The PDK used here is ASAP7 with modified .lib files: the timing, capacitance and power values were changed, while the .lef, .gds and wire RC files are unchanged. All results below are for the modified .lib, and differ from what the original PDK gives.

<file path="src/rtl/sha256_pkg.sv">
// Shared SHA-256 message-schedule definitions: word width, sigma rotation and
// shift amounts, the small-sigma helper functions and the schedule state type.
package sha256_pkg;

    localparam int WORD_W = 32;

    // Rotation / shift amounts of the two small-sigma functions
    localparam int SSIG0_ROT_A = 7;
    localparam int SSIG0_ROT_B = 18;
    localparam int SSIG0_SHR   = 3;
    localparam int SSIG1_ROT_A = 17;
    localparam int SSIG1_ROT_B = 19;
    localparam int SSIG1_SHR   = 10;

    typedef enum logic {
        LOAD   = 1'b0,
        EXPAND = 1'b1
    } sched_state_t;

    function automatic logic [WORD_W-1:0] rotr(input logic [WORD_W-1:0] x, input int n);
        return (x >> n) | (x << (WORD_W - n));
    endfunction

    function automatic logic [WORD_W-1:0] ssig0(input logic [WORD_W-1:0] x);
        return rotr(x, SSIG0_ROT_A) ^ rotr(x, SSIG0_ROT_B) ^ (x >> SSIG0_SHR);
    endfunction

    function automatic logic [WORD_W-1:0] ssig1(input logic [WORD_W-1:0] x);
        return rotr(x, SSIG1_ROT_A) ^ rotr(x, SSIG1_ROT_B) ^ (x >> SSIG1_SHR);
    endfunction

endpackage

</file>
<file path="src/rtl/sha256_sched_add4.sv">
// Combinational 4-operand mod-2^32 adder for the schedule expansion.
// Build option: SHA256_SCHED_CSA_EN selects a carry-save (two 3:2 compressors
// plus one carry-propagate adder) structure instead of a plain '+' chain.
module sha256_sched_add4
    import sha256_pkg::*;
(
    input  logic [WORD_W-1:0] i_a,
    input  logic [WORD_W-1:0] i_b,
    input  logic [WORD_W-1:0] i_c,
    input  logic [WORD_W-1:0] i_d,
    output logic [WORD_W-1:0] o_sum
);

`ifdef SHA256_SCHED_CSA_EN
    logic [WORD_W-1:0] w_s1;
    logic [WORD_W-1:0] w_c1;
    logic [WORD_W-1:0] w_c1_sh;
    logic [WORD_W-1:0] w_s2;
    logic [WORD_W-1:0] w_c2;
    logic [WORD_W-1:0] w_c2_sh;

    // First compressor: a + b + c = s1 + 2*c1 (carry MSB falls off mod 2^32)
    assign w_s1    = i_a ^ i_b ^ i_c;
    assign w_c1    = (i_a & i_b) | (i_a & i_c) | (i_b & i_c);
    assign w_c1_sh = {w_c1[WORD_W-2:0], 1'b0};

    // Second compressor folds in the fourth operand
    assign w_s2    = w_s1 ^ w_c1_sh ^ i_d;
    assign w_c2    = (w_s1 & w_c1_sh) | (w_s1 & i_d) | (w_c1_sh & i_d);
    assign w_c2_sh = {w_c2[WORD_W-2:0], 1'b0};

    assign o_sum   = w_s2 + w_c2_sh;
`else
    assign o_sum   = i_a + i_b + i_c + i_d;
`endif

endmodule

</file>
<file path="src/rtl/sha256_msg_schedule.sv">
// SHA-256 message schedule: echoes W0..W15 from the input stream, then expands
// W16..W(NUM_WORDS-1) from a 16-word sliding window. Single-register output
// slot with valid/ready on both sides.
// Build option: SHA256_SCHED_CSA_EN (carry-save adder inside sha256_sched_add4).
module sha256_msg_schedule
    import sha256_pkg::*;
#(
    parameter int NUM_WORDS = 64
) (
    input  logic              clk,
    input  logic              rst,
    input  logic              in_valid,
    output logic              in_ready,
    input  logic [WORD_W-1:0] in_word,
    output logic              out_valid,
    input  logic              out_ready,
    output logic [WORD_W-1:0] out_word,
    output logic [5:0]        out_idx,
    output logic              out_last,
    output logic              busy
);

    localparam logic [5:0] LAST_IDX = 6'(NUM_WORDS - 1);
    localparam logic [5:0] LOAD_END = 6'd15;

    sched_state_t      r_state;
    logic [5:0]        r_t;
    logic [WORD_W-1:0] r_window [16];   // [15] = W[t-1], [0] = W[t-16]
    logic              r_out_valid;
    logic [WORD_W-1:0] r_out_word;
    logic [5:0]        r_out_idx;
    logic              r_out_last;

    logic              w_slot_free;
    logic              w_load_fire;
    logic              w_exp_fire;
    logic              w_advance;
    logic [WORD_W-1:0] w_exp_word;
    logic [WORD_W-1:0] w_new_word;
    logic [WORD_W-1:0] w_window_next [16];

    assign w_slot_free = !r_out_valid || out_ready;
    assign in_ready    = (r_state == LOAD) && w_slot_free;
    assign w_load_fire = in_valid && in_ready;
    assign w_exp_fire  = (r_state == EXPAND) && w_slot_free;
    assign w_advance   = w_load_fire || w_exp_fire;

    sha256_sched_add4 u_add4 (
        .i_a   (ssig1(r_window[14])),
        .i_b   (r_window[9]),
        .i_c   (ssig0(r_window[1])),
        .i_d   (r_window[0]),
        .o_sum (w_exp_word)
    );

    assign w_new_word = (r_state == LOAD) ? in_word : w_exp_word;

    // Window shifts towards index 0; the newest word enters at index 15
    for (genvar gi = 0; gi < 16; gi++) begin : g_shift
        if (gi == 15) begin : g_head
            assign w_window_next[gi] = w_new_word;
        end else begin : g_body
            assign w_window_next[gi] = r_window[gi+1];
        end
    end

    // Window register: advances only when a word enters the output slot
    always_ff @(posedge clk) begin
        if (rst) begin
            for (int i = 0; i < 16; i++) begin
                r_window[i] <= '0;
            end
        end else if (w_advance) begin
            r_window <= w_window_next;
        end
    end

    // State, t counter and output slot
    always_ff @(posedge clk) begin
        if (rst) begin
            r_state     <= LOAD;
            r_t         <= '0;
            r_out_valid <= 1'b0;
            r_out_word  <= '0;
            r_out_idx   <= '0;
            r_out_last  <= 1'b0;
        end else if (w_advance) begin
            r_out_valid <= 1'b1;
            r_out_word  <= w_new_word;
            r_out_idx   <= r_t;
            r_out_last  <= (r_t == LAST_IDX);
            if (r_state == LOAD) begin
                if (r_t == LOAD_END) begin
                    r_state <= EXPAND;
                end
                r_t <= r_t + 6'd1;
            end else if (r_t == LAST_IDX) begin
                r_state <= LOAD;
                r_t     <= '0;
            end else begin
                r_t <= r_t + 6'd1;
            end
        end else if (out_ready) begin
            r_out_valid <= 1'b0;
        end
    end

    assign out_valid = r_out_valid;
    assign out_word  = r_out_word;
    assign out_idx   = r_out_idx;
    assign out_last  = r_out_last;
    assign busy      = (r_state == EXPAND) || r_out_valid;

endmodule

</file>
<file path="config.mk">
export PLATFORM = asap7
export DESIGN_NAME = sha256_msg_schedule
export DESIGN_NICKNAME = d
export VERILOG_FILES = /design/src/rtl/sha256_pkg.sv /design/src/rtl/sha256_sched_add4.sv /design/src/rtl/sha256_msg_schedule.sv
export SDC_FILE = /design/constraint.sdc
export NUM_CORES = 1
export LEC_CHECK = 0
export BUFFER_PORTS_ARGS = -buffer_cell BUFx2_ASAP7_75t_R
export CORE_ASPECT_RATIO = 0.9
export CORE_MARGIN = 1.5
export CORE_UTILIZATION = 56
export CORNER = TC
export DETAILED_ROUTE_END_ITERATION = 10
export GPL_ROUTABILITY_DRIVEN = 0
export PLACE_DENSITY = 0.89
export SKIP_LAST_GASP = 1
export SYNTH_ARGS = -nofsm -noshare
export SYNTH_HDL_FRONTEND = slang
export SYNTH_SLANG_ARGS = --single-unit
export TC_NLDM_LIB_FILES = /design/modified/asap7sc7p5t_AO_RVT_TT_nldm_211120.lib /design/modified/asap7sc7p5t_INVBUF_RVT_TT_nldm_220122.lib /design/modified/asap7sc7p5t_OA_RVT_TT_nldm_211120.lib /design/modified/asap7sc7p5t_SIMPLE_RVT_TT_nldm_211120.lib /design/modified/asap7sc7p5t_SEQ_RVT_TT_nldm_220123.lib
</file>
<file path="constraint.sdc">
# times in ps, capacitances in fF
create_clock -name clk -period 795 [get_ports clk]
set_input_delay 39.75 -clock clk [delete_from_list [all_inputs] [get_ports clk]]
set_output_delay 39.75 -clock clk [all_outputs]
set_load 3 [all_outputs]
</file>
<file path="asap7_excerpts/config.mk">
# From asap7/config.mk (excerpt)
# A value set with ?= is a default, which the design's own settings replace.
export DONT_USE_CELLS          = *x1p*_ASAP7* *xp*_ASAP7*
export DONT_USE_CELLS          += SDF* ICG*
export MIN_ROUTING_LAYER       ?= M2
export MIN_CLK_ROUTING_LAYER   ?= M4
export MAX_ROUTING_LAYER       ?= M7
</file>
<file path="asap7_excerpts/tech.lef">
# From asap7/lef/asap7_tech_1x_201209.lef (excerpt)
LAYER M2
  TYPE ROUTING ;
  DIRECTION HORIZONTAL ;
  WIDTH 0.018 ;
  PITCH 0.045 0.036 ;
END M2
LAYER M3
  TYPE ROUTING ;
  DIRECTION VERTICAL ;
  PITCH 0.036 ;
  WIDTH 0.018 ;
END M3
LAYER M4
  TYPE ROUTING ;
  DIRECTION HORIZONTAL ;
  PITCH 0.048 ;
  WIDTH 0.024 ;
END M4
LAYER M5
  TYPE ROUTING ;
  DIRECTION VERTICAL ;
  PITCH 0.048 ;
  WIDTH 0.024 ;
END M5
LAYER M6
  TYPE ROUTING ;
  DIRECTION HORIZONTAL ;
  PITCH 0.064 ;
  WIDTH 0.032 ;
END M6
LAYER M7
  TYPE ROUTING ;
  DIRECTION VERTICAL ;
  PITCH 0.064 ;
  WIDTH 0.032 ;
  TYPE ROUTING ;
  DIRECTION VERTICAL ;
END M7
# From asap7/lef/asap7sc7p5t_28_R_1x_220121a.lef (excerpt)
SITE asap7sc7p5t
  CLASS CORE ;
  SIZE 0.054 BY 0.270 ;
END asap7sc7p5t
</file>
<file path="asap7_excerpts/setRC.tcl">
# From asap7/setRC.tcl (excerpt)
# Resistance in kohm and capacitance in fF, per um of wire. Final timing uses extracted values instead.
set_layer_rc -layer M2 -resistance 4.62311E-02 -capacitance 1.84542E-01
set_layer_rc -layer M3 -resistance 3.63251E-02 -capacitance 1.53955E-01
set_layer_rc -layer M4 -resistance 2.03083E-02 -capacitance 1.89434E-01
set_layer_rc -layer M5 -resistance 1.93005E-02 -capacitance 1.71593E-01
set_layer_rc -layer M6 -resistance 1.18619E-02 -capacitance 1.76146E-01
set_layer_rc -layer M7 -resistance 1.25311E-02 -capacitance 1.47030E-01
set_wire_rc -signal -resistance 3.23151E-02 -capacitance 1.73323E-01
set_wire_rc -clock -resistance 5.13971E-02 -capacitance 1.44549E-01
</file>
<file path="asap7_excerpts/modified/cells.lib">
/* modified .lib (not the original values) */
/* An excerpt, not the whole library; the values are the modified ones that the flow read. Cells:
   for some kinds of gate, the type with the most total area after synthesis (run 1). It also covers
   part of the worst setup path after synthesis (run 1). Delay tables are given for some arcs of
   that path, cut to the rows and columns near its slews and loads. Where several tables fit an
   arc's edges, the slowest sets its delay; tables that set no delay on this path are left out. The
   other tables are samples, cut to their first index points. All files have the units and
   conditions of the first. Other cells, attributes and tables are omitted. */
/* /design/modified/asap7sc7p5t_AO_RVT_TT_nldm_211120.lib (modified) */
library (asap7sc7p5t_AO_RVT_TT_nldm_211120) {
  delay_model : table_lookup;
  capacitive_load_unit (1,ff);
  leakage_power_unit : "1pW";
  time_unit : "1ps";
  voltage_unit : "1V";
  nom_voltage : 0.7;
  lu_table_template (delay_template_7x7_x1) {
    variable_1 : input_net_transition;
    variable_2 : total_output_net_capacitance;
  }
  cell (AO21x1_ASAP7_75t_R) {
    area : 0.08748;
    leakage_power () {
      value : 71.5865;
    }
    pin (Y) {
      direction : output;
      function : "(A1 * A2) + (B)";
    }
    pin (A1) {
      direction : input;
      capacitance : 0.822917;
    }
    pin (A2) {
      direction : input;
      capacitance : 0.84363;
    }
    pin (B) {
      direction : input;
      capacitance : 0.844691;
    }
  }
  cell (AOI211x1_ASAP7_75t_R) {
    area : 0.17496;
    pin (Y) {
      direction : output;
      function : "(!A1 * !B * !C) + (!A2 * !B * !C)";
      timing () {
        related_pin : "B";
        timing_sense : negative_unate;
        timing_type : combinational;
        when : "(!A1 * A2 * !C)";
        cell_rise (delay_template_7x7_x1) {
          index_1 ("10, 20, 40");
          index_2 ("0.72, 1.44, 2.88");
          values ( \
            "13.637, 17.7351, 25.8205", \
            "16.0252, 20.169, 28.2541", \
            "19.386, 24.3528, 33.1116" \
          );
        }
      }
    }
    pin (A1) {
      direction : input;
      capacitance : 1.2156;
    }
    pin (A2) {
      direction : input;
      capacitance : 1.33949;
    }
    pin (B) {
      direction : input;
      capacitance : 1.30339;
    }
    pin (C) {
      direction : input;
      capacitance : 1.427;
    }
  }
}
/* /design/modified/asap7sc7p5t_INVBUF_RVT_TT_nldm_220122.lib (modified) */
library (asap7sc7p5t_INVBUF_RVT_TT_nldm_211120) {
  lu_table_template (delay_template_7x7_x1) {
    variable_1 : input_net_transition;
    variable_2 : total_output_net_capacitance;
  }
  cell (BUFx2_ASAP7_75t_R) {
    area : 0.0729;
    leakage_power () {
      value : 99.591;
    }
    pin (Y) {
      direction : output;
      function : "A";
      timing () {
        related_pin : "A";
        timing_sense : positive_unate;
        timing_type : combinational;
        cell_rise (delay_template_7x7_x1) {
          index_1 ("5, 10");
          index_2 ("1.44, 2.88, 5.76");
          values ( \
            "23.8233, 28.4876, 36.8927", \
            "26.3241, 30.8904, 39.4495" \
          );
        }
      }
    }
    pin (A) {
      direction : input;
      capacitance : 0.806761;
    }
  }
  cell (INVx1_ASAP7_75t_R) {
    area : 0.04374;
    leakage_power () {
      value : 45.0197;
    }
    pin (Y) {
      direction : output;
      function : "!A";
      timing () {
        related_pin : "A";
        timing_sense : negative_unate;
        timing_type : combinational;
        cell_rise (delay_template_7x7_x1) {
          index_1 ("5, 10, 20");
          index_2 ("0.72, 1.44");
          values ( \
            "7.25251, 10.3333", \
            "9.13433, 12.1967", \
            "12.1729, 16.032" \
          );
        }
      }
    }
    pin (A) {
      direction : input;
      capacitance : 0.632327;
    }
  }
}
/* /design/modified/asap7sc7p5t_OA_RVT_TT_nldm_211120.lib (modified) */
library (asap7sc7p5t_OA_RVT_TT_nldm_211120) {
  lu_table_template (delay_template_7x7_x1) {
    variable_1 : input_net_transition;
    variable_2 : total_output_net_capacitance;
  }
  power_lut_template (power_template_7x7_x1) {
    variable_1 : input_transition_time;
    variable_2 : total_output_net_capacitance;
  }
  cell (OA211x2_ASAP7_75t_R) {
    area : 0.11664;
    leakage_power () {
      value : 88.7298;
    }
    pin (Y) {
      direction : output;
      function : "(A1 * B * C) + (A2 * B * C)";
      timing () {
        related_pin : "A2";
        timing_sense : positive_unate;
        timing_type : combinational;
        cell_fall (delay_template_7x7_x1) {
          index_1 ("5, 10, 20");
          index_2 ("1.44, 2.88");
          values ( \
            "44.1809, 49.7395", \
            "46.0418, 51.5838", \
            "50.1109, 55.6468" \
          );
        }
      }
      internal_power () {
        related_pin : "C";
        when : "(!A1 * A2 * B)";
        rise_power (power_template_7x7_x1) {
          index_1 ("5, 10");
          index_2 ("1.44, 2.88");
          values ( \
            "0.191574, 0.197866", \
            "0.189567, 0.196001" \
          );
        }
      }
    }
    pin (A1) {
      direction : input;
      capacitance : 0.53202;
    }
    pin (A2) {
      direction : input;
      capacitance : 0.56343;
    }
    pin (B) {
      direction : input;
      capacitance : 0.429255;
    }
    pin (C) {
      direction : input;
      capacitance : 0.440855;
    }
  }
}
/* /design/modified/asap7sc7p5t_SIMPLE_RVT_TT_nldm_211120.lib (modified) */
library (asap7sc7p5t_SIMPLE_RVT_TT_nldm_211120) {
  lu_table_template (delay_template_7x7_x1) {
    variable_1 : input_net_transition;
    variable_2 : total_output_net_capacitance;
  }
  power_lut_template (power_template_7x7_x1) {
    variable_1 : input_transition_time;
    variable_2 : total_output_net_capacitance;
  }
  cell (AND2x2_ASAP7_75t_R) {
    area : 0.08748;
    leakage_power () {
      value : 133.31;
    }
    pin (Y) {
      direction : output;
      function : "(A * B)";
      timing () {
        related_pin : "A";
        timing_sense : positive_unate;
        timing_type : combinational;
        cell_rise (delay_template_7x7_x1) {
          index_1 ("5, 10, 20");
          index_2 ("1.44, 2.88, 5.76");
          values ( \
            "28.4513, 33.6977, 42.8128", \
            "30.2248, 35.4554, 44.6056", \
            "33.6049, 38.8265, 47.9534" \
          );
        }
      }
    }
    pin (A) {
      direction : input;
      capacitance : 0.560658;
    }
    pin (B) {
      direction : input;
      capacitance : 0.610534;
    }
  }
  cell (FAx1_ASAP7_75t_R) {
    area : 0.20412;
    leakage_power () {
      value : 144.289;
    }
    pin (CON) {
      direction : output;
      function : "(!A * !B) + (!A * !CI) + (!B * !CI)";
    }
    pin (SN) {
      direction : output;
      function : "(A * B * !CI) + (A * !B * CI) + (!A * B * CI) + (!A * !B * !CI)";
      timing () {
        related_pin : "CI";
        timing_sense : positive_unate;
        timing_type : combinational;
        when : "(A * !B)";
        cell_rise (delay_template_7x7_x1) {
          index_1 ("10, 20");
          index_2 ("0.72, 1.44, 2.88, 5.76");
          values ( \
            "29.0709, 39.44, 60.1544, 101.401", \
            "31.3712, 41.9654, 62.5988, 104.104" \
          );
        }
      }
    }
    pin (A) {
      direction : input;
      capacitance : 2.32024;
    }
    pin (B) {
      direction : input;
      capacitance : 2.53582;
    }
    pin (CI) {
      direction : input;
      capacitance : 1.89796;
    }
  }
  cell (NAND2x1_ASAP7_75t_R) {
    area : 0.08748;
    leakage_power () {
      value : 59.3031;
    }
    pin (Y) {
      direction : output;
      function : "(!A) + (!B)";
      timing () {
        related_pin : "A";
        timing_sense : negative_unate;
        timing_type : combinational;
        cell_rise (delay_template_7x7_x1) {
          index_1 ("5, 10");
          index_2 ("0.72, 1.44");
          values ( \
            "8.82053, 11.3401", \
            "10.2786, 12.8809" \
          );
        }
      }
      internal_power () {
        related_pin : "B";
        rise_power (power_template_7x7_x1) {
          index_1 ("5, 10, 20");
          index_2 ("0.72, 1.44, 2.88");
          values ( \
            "0.162872, 0.169351, 0.174598", \
            "0.156464, 0.16154, 0.167412", \
            "0.150126, 0.153988, 0.159839" \
          );
        }
      }
    }
    pin (A) {
      direction : input;
      capacitance : 1.0595;
    }
    pin (B) {
      direction : input;
      capacitance : 1.05965;
    }
  }
  cell (NOR2x1_ASAP7_75t_R) {
    area : 0.08748;
    leakage_power () {
      value : 42.6727;
    }
    pin (Y) {
      direction : output;
      function : "(!A * !B)";
      timing () {
        related_pin : "A";
        timing_sense : negative_unate;
        timing_type : combinational;
        cell_rise (delay_template_7x7_x1) {
          index_1 ("5, 10");
          index_2 ("0.72, 1.44");
          values ( \
            "9.49606, 12.3667", \
            "11.0345, 13.9278" \
          );
        }
      }
    }
    pin (A) {
      direction : input;
      capacitance : 1.24169;
    }
    pin (B) {
      direction : input;
      capacitance : 1.2613;
    }
  }
  cell (OR2x2_ASAP7_75t_R) {
    area : 0.08748;
    leakage_power () {
      value : 106.632;
    }
    pin (Y) {
      direction : output;
      function : "(A) + (B)";
    }
    pin (A) {
      direction : input;
      capacitance : 0.532053;
    }
    pin (B) {
      direction : input;
      capacitance : 0.546802;
    }
  }
  cell (OR4x1_ASAP7_75t_R) {
    area : 0.10206;
    pin (Y) {
      direction : output;
      function : "(A) + (B) + (C) + (D)";
      timing () {
        related_pin : "B";
        timing_sense : positive_unate;
        timing_type : combinational;
        cell_fall (delay_template_7x7_x1) {
          index_1 ("20, 40, 80");
          index_2 ("1.44, 2.88");
          values ( \
            "62.4063, 72.2979", \
            "69.3466, 79.299", \
            "80.4926, 90.7344" \
          );
        }
      }
    }
    pin (A) {
      direction : input;
      capacitance : 0.625984;
    }
    pin (B) {
      direction : input;
      capacitance : 0.579448;
    }
    pin (C) {
      direction : input;
      capacitance : 0.575166;
    }
    pin (D) {
      direction : input;
      capacitance : 0.595594;
    }
  }
  cell (XNOR2x2_ASAP7_75t_R) {
    area : 0.16038;
    leakage_power () {
      value : 175.037;
    }
    pin (Y) {
      direction : output;
      function : "(A * B) + (!A * !B)";
      timing () {
        related_pin : "B";
        timing_sense : negative_unate;
        timing_type : combinational;
        when : "!A";
        cell_fall (delay_template_7x7_x1) {
          index_1 ("20, 40, 80, 160, 320");
          index_2 ("1.44, 2.88, 5.76");
          values ( \
            "43.9739, 48.1654, 54.995", \
            "48.4861, 52.6721, 59.4961", \
            "54.9598, 59.1155, 65.9186", \
            "64.0563, 68.2275, 75.0538", \
            "76.4826, 80.6163, 87.4628" \
          );
        }
      }
    }
    pin (A) {
      direction : input;
      capacitance : 1.00183;
    }
    pin (B) {
      direction : input;
      capacitance : 0.968558;
    }
  }
}
/* /design/modified/asap7sc7p5t_SEQ_RVT_TT_nldm_220123.lib (modified) */
library (asap7sc7p5t_SEQ_RVT_TT_nldm_220123) {
  lu_table_template (delay_template_7x7) {
    variable_1 : input_net_transition;
    variable_2 : total_output_net_capacitance;
  }
  power_lut_template (passive_power_template_7x1) {
    variable_1 : input_transition_time;
  }
  cell (DFFHQNx1_ASAP7_75t_R) {
    area : 0.2916;
    leakage_power () {
      value : 114.868;
    }
    pin (QN) {
      direction : output;
      function : "IQN";
      timing () {
        related_pin : "CLK";
        timing_sense : non_unate;
        timing_type : rising_edge;
        cell_rise (delay_template_7x7) {
          index_1 ("5, 10, 20");
          index_2 ("2.88, 5.76");
          values ( \
            "73.4247, 89.7931", \
            "75.5562, 91.9223", \
            "79.5645, 95.932" \
          );
        }
      }
    }
    pin (CLK) {
      direction : input;
      capacitance : 0.693115;
      internal_power () {
        when : "(!D * !QN)";
        fall_power (passive_power_template_7x1) {
          index_1 ("5, 10, 20");
          values ( \
            "0.539407, 0.536181, 0.530636" \
          );
        }
      }
    }
    pin (D) {
      direction : input;
      capacitance : 0.81588;
    }
    ff (IQN,IQNN) {
      clocked_on : "CLK";
      next_state : "!D";
    }
  }
}
</file>
# results with the modified .lib
**The excerpt's cells in the synthesized netlist (run 1)**

Cells by type:

| cell type | count | area of all instances (um2) |
|---|---|---|
| DFFHQNx1 | 527 | 153.673 |
| OA211x2 | 511 | 59.603 |
| NAND2x1 | 530 | 46.364 |
| INVx1 | 519 | 22.701 |
| XNOR2x2 | 141 | 22.614 |
| BUFx2 | 208 | 15.163 |
| FAx1 | 62 | 12.655 |
| AND2x2 | 43 | 3.762 |
| AO21x1 | 30 | 2.624 |
| OR2x2 | 20 | 1.750 |
| AOI211x1 | 9 | 1.575 |
| NOR2x1 | 16 | 1.400 |
| OR4x1 | 3 | 0.306 |
| other types (27) | 195 | 25.559 |
| all cells | 2814 | 369.749 |

**Cell delays on the worst setup path before layout (run 1)**

OpenSTA, ideal clock, no wires.

- Path type: register -> register
- Clock arrival at the launching flip-flop: 0.0 ps

Arcs:

| cell type | arc | edges | input transition (ps) | load capacitance (fF) | cell delay (ps) | output arrival (ps) |
|---|---|---|---|---|---|---|
| DFFHQNx1 | CLK->QN | rise->rise | 0.0 | 5.05 | 83.6 | 83.6 |
| XNOR2x2 | A->Y | rise->fall | 67.6 | 0.86 | 53.2 | 136.8 |
| XNOR2x2 | B->Y | fall->rise | 12.5 | 1.90 | 36.3 | 173.1 |
| FAx1 | CI->SN | rise->rise | 17.5 | 2.53 | 57.0 | 230.1 |
| FAx1 | B->SN | rise->rise | 68.3 | 6.40 | 124.5 | 354.7 |
| XNOR2x2 | B->Y | rise->fall | 143.5 | 2.69 | 65.8 | 420.5 |
| OR4x1 | B->Y | fall->fall | 20.9 | 1.79 | 65.2 | 485.6 |
| OA211x2 | C->Y | fall->fall | 32.3 | 1.63 | 66.3 | 551.9 |
| OA21x2 | A2->Y | fall->fall | 22.8 | 3.07 | 46.1 | 598.0 |
| OA31x2 | A2->Y | fall->fall | 23.6 | 2.83 | 44.5 | 642.5 |
| OAI21x1 | A1->Y | fall->rise | 25.5 | 0.97 | 24.3 | 666.8 |
| XNOR2x2 | B->Y | rise->fall | 28.2 | 0.56 | 43.3 | 710.1 |
| OA211x2 | A2->Y | fall->fall | 10.4 | 1.30 | 45.7 | 755.8 |
| AOI211x1 | B->Y | fall->rise | 21.2 | 0.82 | 16.8 | 772.5 |

- Arrival: 772.5 ps
- Required time: 773.0 ps
- Slack: 0.5 ps

# results with the modified .lib
==> results of run 1 <==
-- worst min path at each step --
| stage | start | to | slack (ps) |
|---|---|---|---|
| floorplan | in_word[29] | out_word[29] | 70 |
| global placement | out_word[1] | out_word[1] | 81 |
| detailed placement | out_word[2] | out_word[2] | 82 |
| CTS | in_word[26] | out_word[26] | 0.5 |
| global route | in_word[29] | out_word[29] | 8 |
| finish | rst | out_word[27] | -0.5 |
-- critical path, cell delays in order (launching register included) --
cell      delay, ps
DFFHQNx1         90
XNOR2x2          53
XNOR2x2          38
FAx1             60
FAx1             63
BUFx3            44
OA31x2           42
OR4x1            73
OA211x2          72
OA21x2           48
OA31x2           48
OAI21x1          27
XNOR2x2          45
OA211x2          47
AOI211x1         18
-- flip-flops by register name (all words and copies together) (netlist names) --
| signal | flops |
|---|---|
| out_valid | 1 |
| r_state | 1 |
| r_window | 480 |
| out_last | 1 |
| out_idx | 6 |
| out_word | 32 |
| r_t | 6 |
-- metal layers --
metal | share of wire | routed length [um] | vias up
M7 | 0.00069 | 5 | -
M3 | 0.49 | 3540 | 1930
M6 | 0.00042 | 3 | 2
M4 | 0.14 | 998 | 277
M5 | 0.037 | 267 | 10
M2 | 0.33 | 2390 | 12757
M1 | - | - | 8971
-- stage by stage --
step	area (um2)	TNS [ps]	std cells
finish	390	-1.57	3099
detailed placement	372	-23.2	2941
floorplan	370	0	2814
CTS	389	0	3088
global placement	372	-0.612	2941
global route	390	-25.2	3099
-- area by class of cell --
class,count,area (um2),area share
inverters,520,22.8,0.0584
clock buffers,29,8.22,0.0211
flip-flops and latches,527,154,0.394
repair buffers,236,19.7,0.0505
multi-input cells,1554,178,0.456
clock inverters,10,1.56,0.00400
well taps,223,6.50,0.0167
-- power groups by stage --
stage                     sequential, uW  clock (uW)  combinational (uW)
after floorplan                      941           0                1110
after global placement               953           0                1230
after detailed placement             954           0                1240
after CTS                            923         627                1270
after global routing                 927         645                1370
final                                923         623                1340
-- cell usage after synthesis --
cell and instances:
XNOR2x2 141, AND3x2 1, OR4x1 3, OA221x2 1, AOI21x1 5, DFFHQNx1 527
NAND3x1 1, OR2x4 2, AND2x2 43, OA211x2 511, BUFx2 208, OA22x2 4
OR5x1 1, OR2x2 20, AO32x1 5, OR3x1 15, XNOR2x1 4, AOI22x1 4
AOI221x1 5, AO31x2 2, AOI211x1 9, OAI21x1 12, AND3x1 11, AO21x1 30
OA31x2 3, MAJx2 29, OAI22x1 1, MAJx3 1, XOR2x2 41, NOR3x1 1
NAND2x1 530, OA21x2 27, AO221x1 10, NOR2x1 16, AND4x1 2, INVx2 1
FAx1 62, BUFx3 5, INVx1 519, OR4x2 1
-- what timing repair did --
action / in CTS / in global routing
endpoints found under the setup margin: 8 / 12
setup buffers: 3 / 9
hold buffers: 105 / 2
pin swaps: 2 / 15
gates resized for setup: 0 / 2
hold endpoints to repair: 39 / 2
-- cell families (layout without fill, tap and decap cells) --
family	after synthesis	in the layout	share of synthesized area
compound gates	629	629	0.201
xor+xnor	186	186	0.0808
fa+ha+maj	92	92	0.0449
buf+inv	733	795	0.104
flops	527	527	0.416
simple gates	647	647	0.154
==> impl_metrics.py, run 1 <==
metrics = {
    "hold_path": {
        "hold_depth": 4,
        "hold_class": "in -> reg",
    },
    "logic_synthesis": {
        "postSynthAreaPerCell_um2": 0.131,
        "yosys.area.top_type": "DFFHQNx1",
        "synth_top_cell_area_share": 0.416,
        "ys_ff_latch": 527,
        "synthTopCellsByArea": "DFFHQNx1 42%, OA211x2 16%, NAND2x1 13%, INVx1 6.1%, XNOR2x2 6.1%",
        "synth_fp_nets": 2912,
        "synth_cells": 2814,
        "synth.cell_area_um2": 370,
        "synthDistinctLibCells": 40,
        "synth_seq_area_share": 0.416,
        "ys_warn_count": 1,
    },
    "place": {
        "io_buffer_count": 77,
        "dp_slack_ps": -11.5,
        "dpl.hpwl_mm": 4.83,
    },
    "power_and_ir_drop": {
        "design_power_total_uw": 2890,
        "p_sw_uw": 1180,
        "p_int_uw": 1700,
        "leakagePower_uw": 0.192,
        "power_density_mw_per_mm2": 7390,
        "power_frac_seq": 0.320,
        "combinationalPowerShare": 0.464,
        "power_frac_clock": 0.216,
        "vdd_drop_max_mv": 5.91,
        "switching_share": 0.410,
    },
    "worst_setup_path": {
        "r2r_slack_ps": -2,
        "start_kind": "register",
        "cp_max_fo": 4,
        "crit_path_end_kind": "register",
        "cp.required_ps": 933,
        "cp-startpoint": "r_window[456]",
        "arrival_ps": 935,
        "r2r_end": "out_word[25]",
        "crit_end": "out_word[25]",
        "rr_worst_depth": 14,
        "worstSetupPathType": "reg -> reg",
        "reg2reg_from": "r_window[456]",
    },
    "timing": {
        "holdWs_ps": -0.526,
        "fin_skew_ps": 29.6,
        "tightestPinTransition_ps": 324,
        "fin_crit_sh": 1.00,
        "hold_viol": 1,
        "finalSetupViolCount": 1,
        "rsz0062_at_grt": "yes",
        "fin_ws_ps": -1.57,
        "fmax_ghz": 1.26,
        "slew_headroom": -0.0128,
        "slew_violations": 40,
        "min_period_ps": 797,
    },
    "global_routing": {
        "grt_max_degree": 171,
        "grt_pass1_vias": 21856,
        "groute.usage.overall": 0.101,
        "grt_pass1_wl_mm": 11.2,
        "grt-ovfl-total": 0,
        "global_route.usage.m2": 0.231,
        "grtUsagem3": 0.205,
        "grt_use_m4": 0.0351,
        "top_usage_layer": "M2",
    },
    "clock_network": {
        "max-clock-path-buffers": 3,
        "clk_latency_ps": 172,
        "h-tree-depth": 1,
        "path_clk_slew_ps": 60,
        "cts_inserted_buffers": 22,
        "cts.sink_count": 527,
        "cts-root-buf": "BUFx8",
        "cts_tree": "built",
    },
    "status": {
        "status": "finished, violations left",
        "violations": "negative hold slack, max-slew violations, negative setup slack",
    },
    "final_layout": {
        "layout-drive-gt1-share": 0.383,
        "n_fill_cell": 2693,
        "area_growth_pct": 5.56,
        "nets": 2959,
        "final_common_cell": "NAND2x1",
        "final_core_util": 0.600,
        "final_cell_mix": "530 x NAND2x1, 526 x DFFHQNx1, 521 x INVx1",
        "antennaDiodeCount": 0,
    },
    "floorplanning": {
        "die_width_um": 30.1,
        "start_util": 0.569,
        "die_area_um2": 824,
        "pin_count": 78,
        "coreArea_um2": 650,
        "std_cell_rows": 89,
        "die_y_um": 27.4,
    },
    "detailed_routing": {
        "totalWireLength_mm": 7.21,
        "drc": 0,
        "drt_iter0_markers": 1136,
        "ant_nets": 0,
        "wire_per_inst_um": 2.33,
        "first_pass_iters": 7,
        "dr_total_vias": 23947,
        "viasPerCell": 7.73,
    },
    "run": {
        "maxCapViolations": 0,
    },
}
No activity file was read; power rests on OpenSTA's default activity.
==> run 2: changes to the inputs <==
--- a/config.mk
+++ b/config.mk
@@ -12,6 +12,7 @@
 export CORNER = TC
 export DETAILED_ROUTE_END_ITERATION = 10
 export GPL_ROUTABILITY_DRIVEN = 0
+export MAX_ROUTING_LAYER = M5
 export PLACE_DENSITY = 0.89
 export SKIP_LAST_GASP = 1
 export SYNTH_ARGS = -nofsm -noshare
# results with the modified .lib
==> run 2 against run 1 <==
Compared with the run above:
- the flow finishes with violations (max-slew violations, negative setup slack)
- combinational power about the same
- utilization increased by 0.22 points
- register-to-register slack lost 8 ps
- count of clock-buffer cells in the layout up 1
- sequential share of layout area shrank 0.14 points
- final cell count unchanged
- worst hold slack better by 4.8 ps
- routed wire length increased by 0.67%
- critical path depth stayed put
==> impl_metrics.py, run 2 (synthesis results as in run 1) <==
metrics = {
    "detailed_routing": {
        "first_pass_iters": 5,
        "ant_nets": 0,
        "drt_iter0_markers": 1231,
        "dr_total_vias": 23763,
        "viasPerCell": 7.67,
        "drc": 0,
        "totalWireLength_mm": 7.26,
        "wire_per_inst_um": 2.34,
    },
    "timing": {
        "finalSetupViolCount": 1,
        "fin_skew_ps": 25.8,
        "slew_headroom": -0.333,
        "hold_viol": 0,
        "fin_ws_ps": -9.60,
        "slew_violations": 88,
        "fmax_ghz": 1.24,
        "tightestPinTransition_ps": 427,
        "min_period_ps": 805,
        "fin_crit_sh": 1.01,
        "rsz0062_at_grt": "yes",
        "tns_ps": -9.60,
    },
    "worst_setup_path": {
        "worstSetupPathType": "reg -> reg",
        "cp-startpoint": "r_window[453]",
        "arrival_ps": 963,
        "r2r_slack_ps": -10,
        "r2r_end": "out_word[10]",
        "cp.required_ps": 954,
        "start_kind": "register",
        "cp_max_fo": 5,
        "reg2reg_from": "r_window[453]",
        "rr_worst_depth": 14,
        "crit_path_end_kind": "register",
    },
    "clock_network": {
        "path_clk_slew_ps": 41,
        "cts.sink_count": 527,
        "cts_inserted_buffers": 22,
        "max-clock-path-buffers": 3,
        "cts-root-buf": "BUFx8",
        "h-tree-depth": 1,
        "cts_tree": "built",
        "clk_latency_ps": 168,
    },
    "place": {
        "placed_cells": 2941,
        "io_buffer_count": 77,
        "dp_slack_ps": -12.2,
        "dpl.hpwl_mm": 4.86,
    },
    "final_layout": {
        "nets": 2958,
        "largest-register": "r_window",
        "layout-drive-gt1-share": 0.384,
        "antennaDiodeCount": 0,
        "final_core_util": 0.603,
        "final_common_cell": "NAND2x1",
        "fin_cells": 3099,
        "largest_register_ffs": 480,
        "area_growth_pct": 5.94,
        "final_cell_mix": "530 x NAND2x1, 526 x DFFHQNx1, 518 x INVx1",
    },
    "power_and_ir_drop": {
        "vdd_drop_max_mv": 5.63,
        "power_density_mw_per_mm2": 7470,
        "power_frac_seq": 0.315,
        "p_int_uw": 1730,
        "switching_share": 0.410,
        "p_sw_uw": 1200,
        "combinationalPowerShare": 0.461,
        "power_frac_clock": 0.224,
        "design_power_total_uw": 2930,
        "leakagePower_uw": 0.193,
    },
    "global_routing": {
        "global_route.usage.m2": 0.235,
        "grt_use_m4": 0.0339,
        "grt_max_degree": 171,
        "groute.usage.overall": 0.133,
        "grt_pass1_wl_mm": 11.2,
        "grt_pass1_vias": 21647,
        "top_usage_layer": "M2",
        "grtUsagem3": 0.205,
        "grt-ovfl-total": 0,
    },
    "floorplanning": {
        "start_util": 0.569,
        "coreArea_um2": 650,
        "die_y_um": 27.4,
        "die_width_um": 30.1,
        "std_cell_rows": 89,
        "die_area_um2": 824,
        "pin_count": 78,
    },
    "hold_path": {
        "hold_class": "in -> reg",
        "whs_endpoint": "out_word[26]",
        "min_from": "in_word[26]",
        "hold_depth": 6,
    },
    "status": {
        "violations": "max-slew violations, negative setup slack",
        "status": "finished, violations left",
    },
    "run": {
        "maxCapViolations": 0,
    },
}
[run 2: cell count changes in the layout (fill, tap and decap cells not counted)]
cell          delta
CKINVDCx11       -1
CKINVDCx9p33     +1
BUFx6f           +1
BUFx2            -1
INVx5            -1
BUFx3            -1
CKINVDCx5p33     +2
BUFx16f          +2
BUFx10           -1
CKINVDCx8        +1
INVx1            -3
INVx13           +1
[run 2: per-stage QoR]
stage | hold slack, ps | area (um2)
detailed placement | 81.3 | 372
global placement | 81.1 | 372
finish | 4.31 | 392
floorplan | 69.6 | 370
global route | 2.09 | 392
CTS | 0.835 | 391
[run 2: how the worst max path moves through the flow]
stage	endpoint	slack [ps]	cells past startpoint
floorplan	out_word[25]	0.5	13
global placement	out_word[10]	-0.6	13
detailed placement	out_word[25]	-12	13
CTS	out_word[10]	7	13
global route	out_word[10]	-18	14
finish	out_word[10]	-10	14
[run 2: power by group through the flow]
| stage | clock, uW | combinational, uW | sequential, uW |
|---|---|---|---|
| finish | 655 | 1350 | 923 |
| global route | 677 | 1370 | 927 |
| detailed placement | 0 | 1250 | 954 |
| floorplan | 0 | 1110 | 941 |
| CTS | 656 | 1280 | 922 |
| global placement | 0 | 1230 | 953 |
[run 2: what timing repair did]
action | 4_1_cts | 5_1_grt
endpoints found under the setup margin | 8 | 11
pin swaps | 2 | 20
setup buffers | 3 | 9
resized for setup | 0 | 2
hold endpoints to repair | 38 | 0
hold buffers | 108 | 0
[run 2: cell type report]
cell class,instances,area [um2]
Tap cell,223,6.50
Inverter,520,22.8
Clock inverter,10,2.54
Multi-Input combinational cell,1554,178
Fill cell,2563,258
Sequential cell,527,154
Timing Repair Buffer,235,19.7
Clock buffer,30,8.66
[run 2: metal layers]
metal  vias up  wire length, um
M3        1727             3580
M7           -                0
M5           0              267
M6           0                0
M2       12819             2470
M1        8970                -
M4         247              942
[run 2: worst max-delay path, stage by stage (launching register included)]
cell	delay, ps
DFFHQNx1	97
XNOR2x2	53
XNOR2x2	37
FAx1	51
INVx1	29
FAx1	92
AND2x2	55
OR2x2	37
OR5x1	70
AND3x4	55
OR3x1	49
OA211x2	58
XNOR2x1	28
OA211x2	47
OA21x2	41
==> run 3: changes to the inputs <==
==> constraint.sdc (replaced) <==
# times in ps, capacitances in fF
create_clock -name clk -period 795 [get_ports clk]
set_input_delay 159 -clock clk [delete_from_list [all_inputs] [get_ports clk]]
set_output_delay 159 -clock clk [all_outputs]
set_load 3 [all_outputs]
# results with the modified .lib
==> run 3 against run 2 <==
Compared with the run above:
- the flow now finishes without violations
- final cell count shrank 3.7%
- die area is the same
- global-route usage shrank 0.92 points
- worst setup slack gained 11 ps
- count of clock-buffer cells in the layout grew 4
- utilization shrank 1.3 points
- routed wire length shrank 6.8%
- combinational power shrank 5%
- worst hold slack gained 44 ps
- register-to-register slack gained 11 ps
==> impl_metrics.py, run 3 (synthesis results as in run 1) <==
metrics = {
    "final_layout": {
        "n_fill_cell": 2753,
        "largest_register_ffs": 480,
        "antennaDiodeCount": 0,
        "final_cell_mix": "530 x NAND2x1, 526 x DFFHQNx1, 519 x INVx1",
        "area_growth_pct": 3.60,
        "multi_input_area_um2": 178,
        "layout-drive-gt1-share": 0.358,
        "fin_cells": 2983,
        "largest-register": "r_window",
        "nets": 2844,
        "ff_latch_area_um2": 154,
        "final_common_cell": "NAND2x1",
    },
    "timing": {
        "slew_headroom": 0.197,
        "fin_skew_ps": 23.8,
        "fin_crit_sh": 0.998,
        "hold_viol": 0,
        "rsz0062_at_grt": "yes",
        "fmax_ghz": 1.26,
        "slew_violations": 0,
        "finalSetupViolCount": 0,
        "fin_ws_ps": 1.85,
        "min_period_ps": 793,
        "tightestPinTransition_ps": 257,
    },
    "detailed_routing": {
        "drt_iter0_markers": 1305,
        "dr_total_vias": 22641,
        "viasPerCell": 7.59,
        "m4_length_um": 809,
        "ant_nets": 0,
        "dr_wl_m3_mm": 3.28,
        "first_pass_iters": 5,
        "totalWireLength_mm": 6.77,
        "drc": 0,
        "wire_per_inst_um": 2.27,
        "wl_m2_mm": 2.47,
    },
    "power_and_ir_drop": {
        "leakagePower_uw": 0.187,
        "power_density_mw_per_mm2": 7470,
        "vdd_drop_max_mv": 4.99,
    },
    "global_routing": {
        "grt-ovfl-total": 0,
        "grt_max_degree": 249,
        "grt_pass1_wl_mm": 10.5,
        "grt_pass1_vias": 20555,
        "groute.usage.overall": 0.124,
    },
    "floorplanning": {
        "die_y_um": 27.4,
        "die_area_um2": 824,
        "pin_count": 78,
        "std_cell_rows": 89,
        "start_util": 0.569,
        "die_width_um": 30.1,
        "coreArea_um2": 650,
    },
    "status": {
        "status": "complete, no violations",
    },
    "worst_setup_path": {
        "cp_num_buf_inv": 1,
        "crit_path_end_kind": "register",
        "cp.required_ps": 941,
        "cp_max_fo": 5,
        "slowest_delay_ps": 92,
        "worstSetupPathType": "reg -> reg",
        "crit_family": "simple AND/OR/NAND/NOR gates",
        "start_kind": "register",
        "arrival_ps": 940,
        "slowest_stage": "DFFHQNx1",
        "path_cells": "XNOR2x2 > XNOR2x2 > FAx1 > INVx1 > FAx1 > AND2x2 > OR2x2 > OR5x1 > AND3x2 > OR3x1 > OA211x2 > XNOR2x1 > OA211x2 > OA21x2",
    },
    "clock_network": {
        "cts.sink_count": 527,
        "cts_tree": "built",
        "h-tree-depth": 1,
        "max-clock-path-buffers": 3,
        "cts-root-buf": "BUFx8",
        "cts_inserted_buffers": 22,
        "cts_hold_buffers": 0,
        "clk_latency_ps": 165,
        "path_clk_slew_ps": 37,
    },
    "place": {
        "io_buffer_count": 77,
        "dp_slack_ps": -12.4,
        "placed_cells": 2938,
        "dpl.hpwl_mm": 4.78,
    },
    "run": {
        "maxCapViolations": 0,
    },
    "hold_path": {
        "hold_class": "in -> reg",
    },
}
==> run 3: changes by cell type in the layout (fill, tap and decap cells not counted), moves of 2 or more <==
| cell | change |
|---|---|
| BUFx10 | +2 |
| BUFx2 | -106 |
| BUFx24 | +2 |
| BUFx3 | -5 |
| BUFx6f | -5 |
| CKINVDCx8 | -2 |
| INVx5 | -3 |
==> run 3: final cells by class <==
cell class	instances	share of cell area
multi-input combinational	1554	0.464
sequential	527	0.401
inverter	520	0.0595
timing repair buffer	121	0.0305
clock buffer	34	0.0250
tap	223	0.0170
clock inverter	4	0.00285
==> run 3: power breakdown <==
group	internal [uW]	leakage (uW)	switching [uW]	total, uW
Sequential	841	0.0595	82.2	923
Clock	311	0.0115	351	661
Combinational	563	0.116	715	1280
Total	1710	0.187	1150	2860
==> run 3: worst reg2reg max path, stage by stage (launching register included) <==
cell and delay [ps]:
DFFHQNx1 92, XNOR2x2 51, XNOR2x2 37, FAx1 49, INVx1 30, FAx1 87, AND2x2 54, OR2x2 37
OR5x1 81, AND3x2 48, OR3x1 48, OA211x2 55, XNOR2x1 27, OA211x2 46, OA21x2 39
==> run 3: metal layers <==
metal,track usage,share of wire,vias to the layer above
M1,-,-,8736
M2,0.232,0.37,12218
M3,0.187,0.48,1523
M4,0.0263,0.12,164
M5,0.0189,0.030,0
M6,-,0,0
M7,-,0,-
==> run 3: path summary, 6_finish.rpt <==
kind | startpoint | endpoint | slack (ps) | cells past startpoint
setup reg to reg | r_window[457] | out_word[10] | 2 | 14
hold reg to reg | out_last | out_last | 82 | 3
setup / recovery | r_window[457] | out_word[10] | 2 | 14
hold / removal | in_word[29] | out_word[29] | 48 | 4
==> run 3: what timing repair did <==
action / in CTS / in global routing
resized for setup: 0 / 1
pin swaps: 2 / 6
setup buffers: 3 / 2
setup endpoints to repair: 7 / 6
==> run 3: through the flow <==
step | total power [uW] | hold slack (ps) | area, um2 | TNS [ps] | utilization
after global routing | 2930 | 42.4 | 383 | -9.68 | 0.589
after global placement | 2180 | 81.0 | 371 | 0 | 0.571
after detailed placement | 2190 | 82.0 | 371 | -24.0 | 0.571
after floorplan | 2050 | 78.1 | 370 | 0 | -
final | 2860 | 48.0 | 383 | 0 | 0.589
after CTS | 2840 | 39.2 | 382 | 0 | 0.588
